[src/rtl/display_pkg.sv]
// display_pkg: shared segment types, blank pattern and hex-to-segment table for the scan driver
package display_pkg;
  typedef logic [6:0] seg_t;
  typedef enum logic {BLANK, SHOW} phase_t;
  localparam seg_t SEG_BLANK = 7'h7F;
  localparam seg_t SEG_TABLE [16] = '{
    7'h40, 7'h79, 7'h24, 7'h30, 7'h19, 7'h12, 7'h02, 7'h78,
    7'h00, 7'h10, 7'h08, 7'h03, 7'h46, 7'h21, 7'h06, 7'h0E
  };
endpackage

[src/rtl/hex7seg.sv]
// hex7seg: combinational hex nibble to active-low gfedcba segment lookup
module hex7seg
  import display_pkg::*;
(
  input  logic [3:0] hex,
  output seg_t       seg
);
  assign seg = SEG_TABLE[hex];
endmodule

[src/rtl/display_scan_driver.sv]
// display_scan_driver: time-multiplexed 7-segment scanner with per-slot blanking and per-frame input snapshot
module display_scan_driver
  import display_pkg::*;
#(
  parameter int N_DIGITS     = 8,
  parameter int SLOT_CYCLES  = 100000,
  parameter int BLANK_CYCLES = 1000
) (
  input  logic                  clk,
  input  logic                  reset,
  input  logic [4*N_DIGITS-1:0] digits,
  input  logic [N_DIGITS-1:0]   digit_en,
  input  logic [N_DIGITS-1:0]   dp_mask,
  output logic [N_DIGITS-1:0]   an,
  output seg_t                  seg,
  output logic                  dp,
  output logic                  frame_tick
);
  localparam int CW = $clog2(SLOT_CYCLES);
  localparam int IW = $clog2(N_DIGITS);
  localparam logic [CW-1:0] CNT_MAX = CW'(SLOT_CYCLES - 1);
  localparam logic [CW-1:0] CNT_BLANK = CW'(BLANK_CYCLES);
  localparam logic [IW-1:0] IDX_MAX = IW'(N_DIGITS - 1);
  localparam logic [N_DIGITS-1:0] AN_ONE = N_DIGITS'(1);
  if (N_DIGITS < 2 || SLOT_CYCLES < 2 || BLANK_CYCLES < 1 || BLANK_CYCLES >= SLOT_CYCLES) begin : g_bad_params
    $error("display_scan_driver: illegal N_DIGITS/SLOT_CYCLES/BLANK_CYCLES");
  end
  logic [CW-1:0] cnt, cnt_nxt;
  logic [IW-1:0] idx, idx_nxt;
  phase_t state, state_nxt;
  logic [4*N_DIGITS-1:0] snap_digits;
  logic [N_DIGITS-1:0] snap_en, snap_dp, an_nxt;
  seg_t hex_seg, seg_nxt;
  logic dp_nxt, frame_start, lit;
  hex7seg u_hex7seg (
    .hex(snap_digits[{idx, 2'b00} +: 4]),
    .seg(hex_seg)
  );
  always_comb begin
    frame_start = cnt == '0 && idx == '0;
    cnt_nxt = cnt == CNT_MAX ? '0 : cnt + 1'b1;
    idx_nxt = cnt != CNT_MAX ? idx : idx == IDX_MAX ? '0 : idx + 1'b1;
    state_nxt = cnt_nxt < CNT_BLANK ? BLANK : SHOW;
    lit = state == SHOW && snap_en[idx];
    an_nxt = lit ? ~(AN_ONE << (IDX_MAX - idx)) : '1;
    seg_nxt = lit ? hex_seg : SEG_BLANK;
    dp_nxt = ~(lit && snap_dp[idx]);
  end
  always_ff @(posedge clk) begin
    if (reset) begin
      cnt <= '0;
      idx <= '0;
      state <= BLANK;
      snap_digits <= '0;
      snap_en <= '0;
      snap_dp <= '0;
      an <= '1;
      seg <= SEG_BLANK;
      dp <= 1'b1;
      frame_tick <= 1'b0;
    end else begin
      cnt <= cnt_nxt;
      idx <= idx_nxt;
      state <= state_nxt;
      an <= an_nxt;
      seg <= seg_nxt;
      dp <= dp_nxt;
      frame_tick <= frame_start;
      if (frame_start) begin
        snap_digits <= digits;
        snap_en <= digit_en;
        snap_dp <= dp_mask;
      end
    end
  end
endmodule

[config.mk]
export PLATFORM = ihp-sg13g2
export DESIGN_NAME = display_scan_driver
export DESIGN_NICKNAME = d
export VERILOG_FILES = /design/src/rtl/display_pkg.sv /design/src/rtl/hex7seg.sv /design/src/rtl/display_scan_driver.sv
export SDC_FILE = /design/constraint.sdc
export NUM_CORES = 1
export LEC_CHECK = 0
export BUFFER_PORTS_ARGS = -buffer_cell sg13g2_buf_1
export CAP_MARGIN = 10
export CORE_MARGIN = 25
export CORE_UTILIZATION = 40
export DETAILED_ROUTE_END_ITERATION = 8
export HOLD_SLACK_MARGIN = 0.1
export SLEW_MARGIN = 0
export SYNTH_ARGS = -nofsm -noshare
export SYNTH_HDL_FRONTEND = slang
export SYNTH_SLANG_ARGS = --single-unit
export TNS_END_PERCENT = 50
[constraint.sdc]
create_clock -name clk -period 1.68 [get_ports clk]
set_clock_uncertainty 0.2 [all_clocks]
set_input_delay 0.168 -clock clk [delete_from_list [all_inputs] [get_ports clk]]
set_output_delay 0.168 -clock clk [all_outputs]
set_load 0.01 [all_outputs]
After elaboration in Yosys (flattened, before gate mapping)
Memories as Yosys holds them, arrays and structs flattened. A register that Yosys moved wholly into a read port is not among the register bits.
Index checks and enable logic that the tools add are counted.

word-level totals
  output and inout port bits = 17
  memories kept = 1
  memory bits (read-only) = 112
  logic and storage cells = 37
  register bits after elaboration = 79
  bits of input ports = 50
  bits in writable memories = 0
  bits in latches = 0

memory list
  name              words  width  rd ports  clocked after Yosys merged registers in  write ports  RTL line      source
  (name not given)  16     7      1         1                                        0            hex7seg.sv:8  assign seg = SEG_TABLE[hex];

cells by class
  $mul = 0
  bitwise operators = 4
  reduce and logical (&&, ||, !) cells = 6
  div/mod/pow operators = 0
  mux-type cells = 7
  equal/unequal tests = 3
  add/sub/neg operators = 3
  $lt $le $gt $ge = 2
  shifts and indexed selects = 2

operator list
  operator                 count
  $shiftx A32 B6 Y4        1
  $add A17 B1 Y17 const B  1
  $eq A17 B17 Y1 const B   1
  $logic_not A17 Y1        1
  $lt A17 B10 Y1 const B   1
  $mux W17                 1
  $ne A17 B17 Y1 const B   1
  $not A8 Y8               1
  $shl A1 B3 Y8 const A    1
  $bmux W1 S3              2
  $not A4 Y5               1
  $lt A3 B4 Y1 const B     1
  $add A3 B1 Y3 const B    1
  $eq A3 B3 Y1 const B     1
  $logic_and A1 B1 Y1      3
  $logic_not A3 Y1         1
  $mux W1                  3
  $mux W3                  1
  $sub A3 B3 Y3 const A    1
  $not A1 Y1               2
  $reduce_or A2 Y1         1

Longest topological paths before layout
Gate-level depths: netlist of the first run.

  depth after elaboration = 5
  depth in mapped cells = 9

Modules after synthesis
A second synthesis of the first run with hierarchy kept.

second synthesis, totals
  cell total of the unflattened synthesis = 426
  area, all modules = 7,680.2 µm²

by module, submodules not included
  module               cells an instance  sequential area each (µm²)  instances  area an instance (µm²)
  display_scan_driver  388                4,213.0                     1          7,312.0
  hex7seg              38                 0.0                         1          368.2

Worst setup path after synthesis of the first run
Ideal clock, no wire load.

  path type = register to register
  from = reg cnt[0]
  to = reg state
  setup time = 128 ps
  stages on the path, launching flop included = 8
  path slack = 241 ps
  arrival time = 1,111 ps
  clock period less this slack = 1,439 ps
  data required time = 1,352 ps
  cell sequence = dfrbpq_1 buf_8 nand3_1 buf_4 nor4_2 mux2_1 nor4_1 a21oi_1

on the way
  longest elaborated chain between the ends = 4

RTL lines
  element                                                   RTL line                   source
  start, declared                                           display_scan_driver.sv:28  logic [CW-1:0] cnt, cnt_nxt;
  start signal, assigned                                    display_scan_driver.sv:62  cnt <= cnt_nxt;
  $add A17 B1 Y17 / $eq A17 B17 Y1 (equally long branches)  display_scan_driver.sv:41  cnt_nxt = cnt == CNT_MAX ? '0 : cnt + 1'b1;
  $mux W17 *                                                display_scan_driver.sv:41
  $lt A17 B10 Y1 *                                          display_scan_driver.sv:43  state_nxt = cnt_nxt < CNT_BLANK ? BLANK : SHOW;
  $mux W1 *                                                 display_scan_driver.sv:43
  end signal, assigned                                      display_scan_driver.sv:64  state <= state_nxt;
  end, declared                                             display_scan_driver.sv:30  phase_t state, state_nxt;

Mark *: on every way between the ends. The rest lies on a longest branch, timed or not.
A chain may end at the register's enable or synchronous reset.

Final worst setup path of the first run
  from = reg idx[0]
  to = reg seg[2]

on the way
  longest elaborated chain between the ends = 5

RTL lines
  element                        RTL line                   source
  start, declared                display_scan_driver.sv:29  logic [IW-1:0] idx, idx_nxt;
  start signal, assigned         display_scan_driver.sv:63  idx <= idx_nxt;
  $bmux W1 S3                    display_scan_driver.sv:44  lit = state == SHOW && snap_en[idx];
  $mux W1 (implied by the code)  display_scan_driver.sv:44
  $logic_and A1 B1 Y1            display_scan_driver.sv:44
  $not A1 Y1 (no line)           --
  $reduce_or A2 Y1 (no line)     --
  end, declared                  display_scan_driver.sv:15  output seg_t seg,

Parallel ways exist; a longest one is shown, timed or not. The select of a mux whose other input is x is not followed.

==> results.yml, run 1 <==
status:
  status: "finished, violations left"
  violations: "max-fanout violations"
worst_setup_path:
  slowest_stage: "mux4_1"
  startpoint_type: "flop"
  cpPeakStageDelay_ns: 0.26
  required_ns: 1.62
  crit_path_end_kind: "flop"
  crit_type: "flop to flop"
  worstReg2RegStart: "idx[0]"
  arrival_ns: 1.51
  cp_max_fo: 7
  critPathLaunch: "idx[0]"
  path_cells: "buf_4 -> mux4_1 -> mux2_1 -> buf_2 -> and2_1 -> nand2_1 -> nand4_1"
global_route:
  grt_most_used_layer: "Metal2"
  grt_max_degree: 17
  grt_pass1_vias: 3760
  grtUsageTotal: 0.05642
  grt_pass1_wl_mm: 23.56
  use_metal4: 0
  overflow: 0
  grtUsagemetal2: 0.1369
  grt_use_metal3: 0.09335
  grt_antenna_before_repair: 0
floorplan:
  row_count: 36
  coreArea_um2: 19070
  die_h_um: 190.7
  fp.dieW_um: 190.7
  die_area_um2: 36370
  io-pin-count: 67
  start_util: 0.4152
  tap_cells: 0
final_layout:
  final_cells: 672
  finish.utilization: 0.5525
  area_delta_synth_final_pct: 33.06
  drive_above_1_share: 0.04911
  antenna_cells: 0
  nNetsFinal: 714
detailed_routing:
  vias: 3593
  drt-initial-drc-count: 177
  viasPerCell: 5.347
  drtAntennaViolNets: 0
  wl_mm: 14.96
  wl_per_cell_um: 22.27
  first_pass_iters: 4
  post-route-drc-count: 0
yosys:
  ys_types: 34
  yosysSeqAreaShare: 0.5320
  avgSynthCellArea_um2: 18.08
  ys_ff_latch: 86
  synthTopCellsByCount: "111 x nand2_1, 86 x dfrbpq_1, 57 x a21oi_1"
  synth_ff_type: "dfrbpq_1"
  yosysMostFrequentCell: "nand2_1"
  syn_inst: 438
  synthTopCellsByArea: "dfrbpq_1 53%, nand2_1 10%, a21oi_1 6.5%"
  syn_area_um2: 7920
  synth_top_area_frac: 0.5320
  synth_area_leader_cell: "dfrbpq_1"
  ys.warnings.count: 1
power_and_ir_drop:
  p_int_mw: 4.505
  clkPwrFrac: 0.386
  power.switching_mw: 0.9098
  power.density_nw_per_um2: 513.8
  swShare: 0.1680
  pwr-share-seq: 0.536
  vdd_drop_max_v: 0.008284
  p_comb_frac: 0.078
  p_leak_nw: 600.0
  power_mw: 5.415
sta:
  hold_viol_final: 0
  tightest_slew_ns: 0.2613
  whs_ns: 0.09779
  drv_fanout: 1
  period_share: 0.9334
  fin_setup_tns_ns: 0
  rsz0062_at_grt: "false"
  max_slew_margin: 0.8958
  setup_violations: 0
  finalCriticalPeriod_ns: 1.568
  fmax_ghz: 0.6377
  slew_viol_final: 0
place:
  io_buffers: 66
  place_congestion: 0.5079
  placed_cells: 596
  hpwlAfterDp_mm: 11.61
run:
  max_cap_viol_count: 0
clock_network:
  numCtsBuffers: 17
  clock-root-buffer: "buf_8"
  ctsHtreeMaxLevel: 4
  clk_latency_ns: 0.29
  path_clk_slew_ns: 0.03
  clock-sinks: 86
  cts_tree: "done"
  cts_max_path_buffers: 2
min_path:
  min-delay-start: "snap_digits[1]"
  hold_path_class: "flop to flop"
[final timing paths]
| path | end | slack [ns] | cells after the start |
|---|---|---|---|
| setup / recovery | seg[2] | 0.11 | 7 |
| hold / removal | snap_digits[1] | 0.1 | 2 |
| setup reg to reg | seg[2] | 0.11 | 7 |
| hold reg to reg | snap_digits[1] | 0.1 | 2 |
[metrics by stage]
stage          setup WS (ns)  cell area (um2)
6_report              0.1119            10540
3_3_place_gp          0.1414             8930
4_1_cts              0.05257            10530
5_1_grt             0.004017            10540
2_1_floorplan         0.2412             8537
3_5_place_dp         0.06837             8930
[power groups by stage]
| stage | clock network, mW | registers (mW) | logic, mW |
|---|---|---|---|
| after floorplan | 0 | 2.91 | 0.282 |
| after global placement | 0 | 2.92 | 0.339 |
| after detailed placement | 0 | 2.92 | 0.349 |
| after CTS | 2.13 | 2.90 | 0.419 |
| after global routing | 2.21 | 2.91 | 0.473 |
| final | 2.09 | 2.90 | 0.423 |
[layout make-up]
type | instances | area, um2
clock buffers | 17 | 749.3
clock inverters | 10 | 54.43
fillers | 1030 | 8535
inverters | 4 | 21.77
multi-input cells | 309 | 3230
flip-flops and latches | 86 | 4215
tie cells | 86 | 624.2
repair buffers | 160 | 1644
[flip-flops by register name (all words and copies together), names as in the netlist]
| name | count |
|---|---|
| snap_en | 8 |
| seg | 7 |
| snap_dp | 8 |
| frame_tick | 1 |
| an | 8 |
| idx | 3 |
| state | 1 |
| cnt | 17 |
| dp | 1 |
| snap_digits | 32 |
[metal layers]
metal / vias up / part of all wire / wire length [um]
Metal1: 1935 / - / -
Metal2: 1607 / 0.52 / 7840
Metal3: 51 / 0.46 / 6876
Metal4: 0 / 0.017 / 247
Metal5: - / 0 / 0
[repair_timing]
| action | CTS | global route |
|---|---|---|
| hold buffers | 49 | 0 |
| setup buffers | 0 | 0 |
| endpoints found under the setup margin | 0 | 1 |
| gates resized for setup | 0 | 2 |
| endpoints found under the hold margin | 60 | 0 |
[placed cells by master (no fill, tap or decap), types with 4 or more instances in the layout]
master         instances
mux4_1                13
buf_2                  8
inv_1                 14
xor2_1                 9
nor2b_1                8
nand2b_1               5
mux2_1                 9
dfrbpq_1              85
buf_16                16
o21ai_1                6
nor4_1                 4
nor2_1                26
and2_1                 4
tiehi                 86
or2_1                  4
nand4_1                7
nand2_1              111
nand3_1               16
buf_1                101
a21oi_1               57
dlygate4sd3_1         49
xnor2_1                9
[kinds of logic (layout without fill, tap and decap cells)]
group	Yosys count	in the layout	share of synthesized area
AOI/OAI and AO/OA	68	68	0.08018
xor gates and xnor gates	18	18	0.03299
other	1	86	0.0009164
buffers and inverters	42	191	0.05934
muxes	22	22	0.08316
DFF	86	86	0.5320
and+or+nand+nor	201	201	0.2115
[critical path: cells and delay by family, from the launching register on]
family / cells / cell delay, ns
mux: 2 / 0.43
buf+inv: 2 / 0.30
simple gates: 3 / 0.28
flops: 1 / 0.21
No activity file was read; power rests on OpenSTA's default activity.
==> run 2: changes to the inputs <==
ABC_CLOCK_PERIOD_IN_PS = 1680   (was not set)
CAP_MARGIN = 30   (was 10)
CTS_BUF_LIST = sg13g2_buf_16   (was not set)
==> run 2 against run 1 <==
- the run still ends with max-fanout violations unresolved
- die area unchanged
- non-clock buffer count unchanged
- sequential power about the same
- largest cell class unchanged
- highest routed layer unchanged
==> results.yml, run 2 (same netlist as run 1, synthesis figures left out) <==
status:
  status: "finished, violations left"
  violations: "max-fanout violations"
detailed_routing:
  post-route-drc-count: 0
  drtAntennaViolNets: 0
  wl_mm: 15.05
  viasPerCell: 5.351
  first_pass_iters: 4
  dr_wl_metal4_um: 372
  metal3_length_mm: 6.867
  vias: 3596
  drt-metal2-wl_mm: 7.810
  drt-initial-drc-count: 191
  wl_per_cell_um: 22.40
sta:
  rsz0062_at_grt: "false"
  fin_setup_tns_ns: 0
  finalCriticalPeriod_ns: 1.559
  setup_violations: 0
  max_slew_margin: 0.8959
  fmax_ghz: 0.6415
  period_share: 0.9278
  slew_viol_final: 0
  drv_fanout: 1
  hold_viol_final: 0
  tightest_slew_ns: 0.2609
worst_setup_path:
  required_ns: 1.55
  crit_type: "flop to flop"
  critPathLaunch: "idx[0]"
  arrival_ns: 1.43
  crit_path_end_kind: "flop"
  worstReg2RegStart: "idx[0]"
  cp_max_fo: 7
  startpoint_type: "flop"
final_layout:
  nNetsFinal: 714
  multi_input_area_um2: 3230
  nFillCells: 1026
  regMostFlops: "snap_digits"
  largest_register_ffs: 32
  area_delta_synth_final_pct: 33.33
  final_common_cell: "nand2_1"
  drive_above_1_share: 0.04911
  antenna_cells: 0
  regArea_um2: 4215
  final_cells: 672
  mostFrequentLayoutCells: "111 x nand2_1, 101 x buf_1, 86 x tiehi, 85 x dfrbpq_1, 57 x a21oi_1"
  largestRegisters: "snap_digits x32, cnt x17"
floorplan:
  coreArea_um2: 19070
  die_area_um2: 36370
  row_count: 36
  io-pin-count: 67
  tap_cells: 0
  die_h_um: 190.7
  fp.dieW_um: 190.7
  start_util: 0.4152
place:
  io_buffers: 66
  place_congestion: 0.5079
  placed_cells: 596
  hpwlAfterDp_mm: 11.61
clock_network:
  path_clk_slew_ns: 0.02
  clock-root-buffer: "buf_16"
  numCtsBuffers: 17
  clock-sinks: 86
  ctsHtreeMaxLevel: 4
  cts_tree: "done"
  clk_latency_ns: 0.21
  cts_max_path_buffers: 2
power_and_ir_drop:
  vdd_drop_max_v: 0.008262
  p_leak_nw: 599.5
  power.density_nw_per_um2: 516.4
global_route:
  overflow: 0
  grtUsageTotal: 0.05675
  grt_antenna_before_repair: 0
  grt_pass1_vias: 3755
  grt_pass1_wl_mm: 23.63
  grt_max_degree: 17
min_path:
  min-delay-start: "snap_digits[14]"
  hold_path_class: "flop to flop"
run:
  max_cap_viol_count: 0
run 2: path summary, 6_finish.rpt:
path	cells after the start	end	slack (ns)
worst min register to register	2	snap_digits[14]	0.1
worst max register to register	7	seg[2]	0.12
worst min-delay path	2	snap_digits[14]	0.1
worst max-delay path	7	seg[2]	0.12
run 2: critical path, cell delays in order, from the launching register on:
cell and delay, ns:
dfrbpq_1 0.21, buf_4 0.17, mux4_1 0.26, mux2_1 0.17
buf_2 0.13, and2_1 0.11, nand2_1 0.05, nand4_1 0.12
run 2: where the power goes:
part	internal, mW	switching [mW]	total [mW]
clock network	1.48	0.649	2.12
registers	2.86	0.0417	2.90
logic	0.207	0.219	0.426
total	4.54	0.909	5.45
run 2: area by class of cell:
cell class	instances	area share
Sequential cell	86	0.3991
Multi-Input combinational cell	309	0.3058
Timing Repair Buffer	160	0.1557
Clock buffer	17	0.07302
Tie cell	86	0.05911
Clock inverter	10	0.005155
Inverter	4	0.002062
run 2: through the flow:
stage          hold slack, ns  utilization  worst slack [ns]  total power, mW  instance area, um2
2_1_floorplan         0.07323            -            0.2412            3.188                8537
3_3_place_gp          0.08673       0.4682            0.1414            3.261                8930
3_5_place_dp          0.09304       0.4682           0.06837            3.273                8930
4_1_cts                0.1001       0.5535           0.04573            5.490               10560
5_1_grt                0.1148       0.5537           0.01870            5.620               10560
6_report              0.09684       0.5537            0.1212            5.453               10560
run 2: timing repair:
action,4_1_cts,5_1_grt
endpoints found under the setup margin,0,2
endpoints found under the hold margin,48,0
hold buffers,49,0
setup buffers,0,0
gates resized for setup,0,2
run 2: routing by layer:
metal,vias up,share of wire,track usage
Metal3,59,0.46,0.09240
Metal4,0,0.025,0
Metal1,1934,-,-
Metal2,1603,0.52,0.1396
Metal5,-,0,0
==> run 3: changes to the inputs <==
CTS_BUF_LIST = sg13g2_buf_4   (was sg13g2_buf_16)
SETUP_SLACK_MARGIN = 0.1   (was not set)
==> run 3 against run 2 <==
- the run still ends with max-fanout violations unresolved
- power down 23%
- combinational power increased by 3%
- critical path depth unchanged
- via count is 0.22% higher
- setup slack better by 0.060 ns
- core utilization fell by 2.1 points
- clock power is 59% lower
- die area unchanged
- first-iteration DRC count down 29%
- sequential cell count is the same
- sequential power about the same
- critical endpoint is now snap_digits[22]
- largest power group unchanged
- highest routed layer unchanged
==> results.yml, run 3 (same netlist as run 1, synthesis figures left out) <==
detailed_routing:
  wl_mm: 15.10
  vias: 3604
  wl_per_cell_um: 22.15
  metal3_length_mm: 6.885
  first_pass_iters: 4
  post-route-drc-count: 0
  top_layer: "Metal4"
  viasPerCell: 5.284
  drt-metal2-wl_mm: 8.041
  drtAntennaViolNets: 0
  dr_wl_metal4_um: 175
  drt-initial-drc-count: 136
final_layout:
  regMostFlops: "snap_digits"
  drive_above_1_share: 0.06891
  antenna_cells: 0
  nNetsFinal: 724
  largest_register_ffs: 32
  largestRegisters: "snap_digits x32, cnt x17"
  area_delta_synth_final_pct: 28.25
  mostFrequentLayoutCells: "111 x nand2_1, 104 x buf_1, 86 x tiehi, 79 x dfrbpq_1, 56 x a21oi_1"
  final_common_cell: "nand2_1"
  finish.utilization: 0.5325
  stdcell_area_um2: 10160
floorplan:
  die_area_um2: 36370
  row_count: 36
  coreArea_um2: 19070
  fp.dieW_um: 190.7
  die_h_um: 190.7
  start_util: 0.4152
  tap_cells: 0
  io-pin-count: 67
clock_network:
  clk_latency_ns: 0.29
  path_clk_slew_ns: 0.05
  numCtsBuffers: 17
  cts_max_path_buffers: 2
  cts_tree: "done"
  ctsHtreeMaxLevel: 4
  clock-sinks: 86
  clock-root-buffer: "buf_4"
power_and_ir_drop:
  pwr-share-seq: 0.689
  p_leak_nw: 608.7
  vdd_drop_max_v: 0.008231
  clkPwrFrac: 0.206
  power.density_nw_per_um2: 412.7
  p_int_mw: 3.451
  swShare: 0.1765
  power.switching_mw: 0.7401
  p_comb_frac: 0.105
worst_setup_path:
  worstReg2RegStart: "cnt[8]"
  path_buf_inv: 2
  r2r_slack_ns: 0.18
  crit_type: "flop to flop"
  crit_end: "snap_digits[22]"
  required_ns: 1.65
  crit_path_end_kind: "flop"
  r2r_end: "snap_digits[22]"
  startpoint_type: "flop"
  critPathLaunch: "cnt[8]"
  rr_worst_depth: 7
  crit_family: "simple AND/OR/NAND/NOR gates"
  path_cells: "or4_1 -> or2_1 -> nor3_2 -> buf_2 -> buf_4 -> nand2_1 -> a21oi_2"
  arrival_ns: 1.47
  cp_max_fo: 8
  slowest_stage: "or4_1"
  cp.depth: 7
  cpPeakStageDelay_ns: 0.25
global_route:
  grtUsageTotal: 0.05583
  grt_antenna_before_repair: 0
  grt_pass1_wl_mm: 23.30
  grt_max_degree: 17
  grt_pass1_vias: 3767
  overflow: 0
sta:
  whs_ns: 0.1020
  slew_viol_final: 0
  finalCriticalPeriod_ns: 1.499
  period_share: 0.8920
  hold_viol_final: 0
  setup_ws_ns: 0.1814
  rsz0062_at_grt: "false"
  fin_setup_tns_ns: 0
  setup_violations: 0
  max_slew_margin: 0.8954
  tightest_slew_ns: 0.2622
  fmax_ghz: 0.6673
  drv_fanout: 1
status:
  violations: "max-fanout violations"
  status: "finished, violations left"
place:
  dp_slack_ns: 0.06837
  hpwlAfterDp_mm: 11.61
  post_dp_cell_area_um2: 8930
  place_congestion: 0.5079
  io_buffers: 66
min_path:
  hold_path_class: "flop to flop"
run:
  max_cap_viol_count: 0
## run 3: metal layers
layer | track usage | up-vias
Metal1 | - | 1950
Metal2 | 0.1350 | 1605
Metal3 | 0.09268 | 49
Metal4 | 0 | 0
Metal5 | 0 | -
## run 3: worst min-delay path by stage
| stage | startpoint | to | slack [ns] | cells after the start |
|---|---|---|---|---|
| after global placement | snap_digits[1] | snap_digits[1] | 0.09 | 2 |
| final | snap_digits[14] | snap_digits[14] | 0.10 | 2 |
| after floorplan | digits[21] | snap_digits[21] | 0.07 | 2 |
| after global routing | snap_digits[29] | snap_digits[29] | 0.12 | 2 |
| after detailed placement | snap_digits[1] | snap_digits[1] | 0.09 | 2 |
| after CTS | snap_digits[1] | snap_digits[1] | 0.11 | 2 |
## run 3: through the flow
step,instances,power [mW]
after global placement,596,3.261
after floorplan,523,3.188
after detailed placement,596,3.273
after global routing,682,4.344
after CTS,672,4.193
final,682,4.192
## run 3: timing repair
item	4_1_cts	5_1_grt
gates resized for setup	2	17
hold endpoints to repair	60	0
hold buffers	49	0
pin swaps	0	7
cloned	0	0
setup endpoints to repair	1	52
setup buffers	0	10
## run 3: cell type report
type / count / area (um2)
inverters: 4 / 21.77
repair buffers: 170 / 1749
clock inverters: 10 / 54.43
tie cells: 86 / 624.2
fillers: 1065 / 8916
clock buffers: 17 / 246.8
multi-input cells: 309 / 3235
flip-flops and latches: 86 / 4226
## run 3: power by group through the flow
stage	registers, mW	clock network [mW]	logic, mW
6_report	2.89	0.865	0.438
5_1_grt	2.89	0.964	0.488
4_1_cts	2.89	0.888	0.418
3_5_place_dp	2.92	0	0.349
3_3_place_gp	2.92	0	0.339
2_1_floorplan	2.91	0	0.282
## run 3: worst reg2reg max path: cells and delay by family, from the launching register on
kind                   cells  stage delay (ns)
AOI/OAI and AO/OA          1             0.07
buffers and inverters      2             0.28
DFF                        1             0.19
and+or+nand+nor            4             0.64
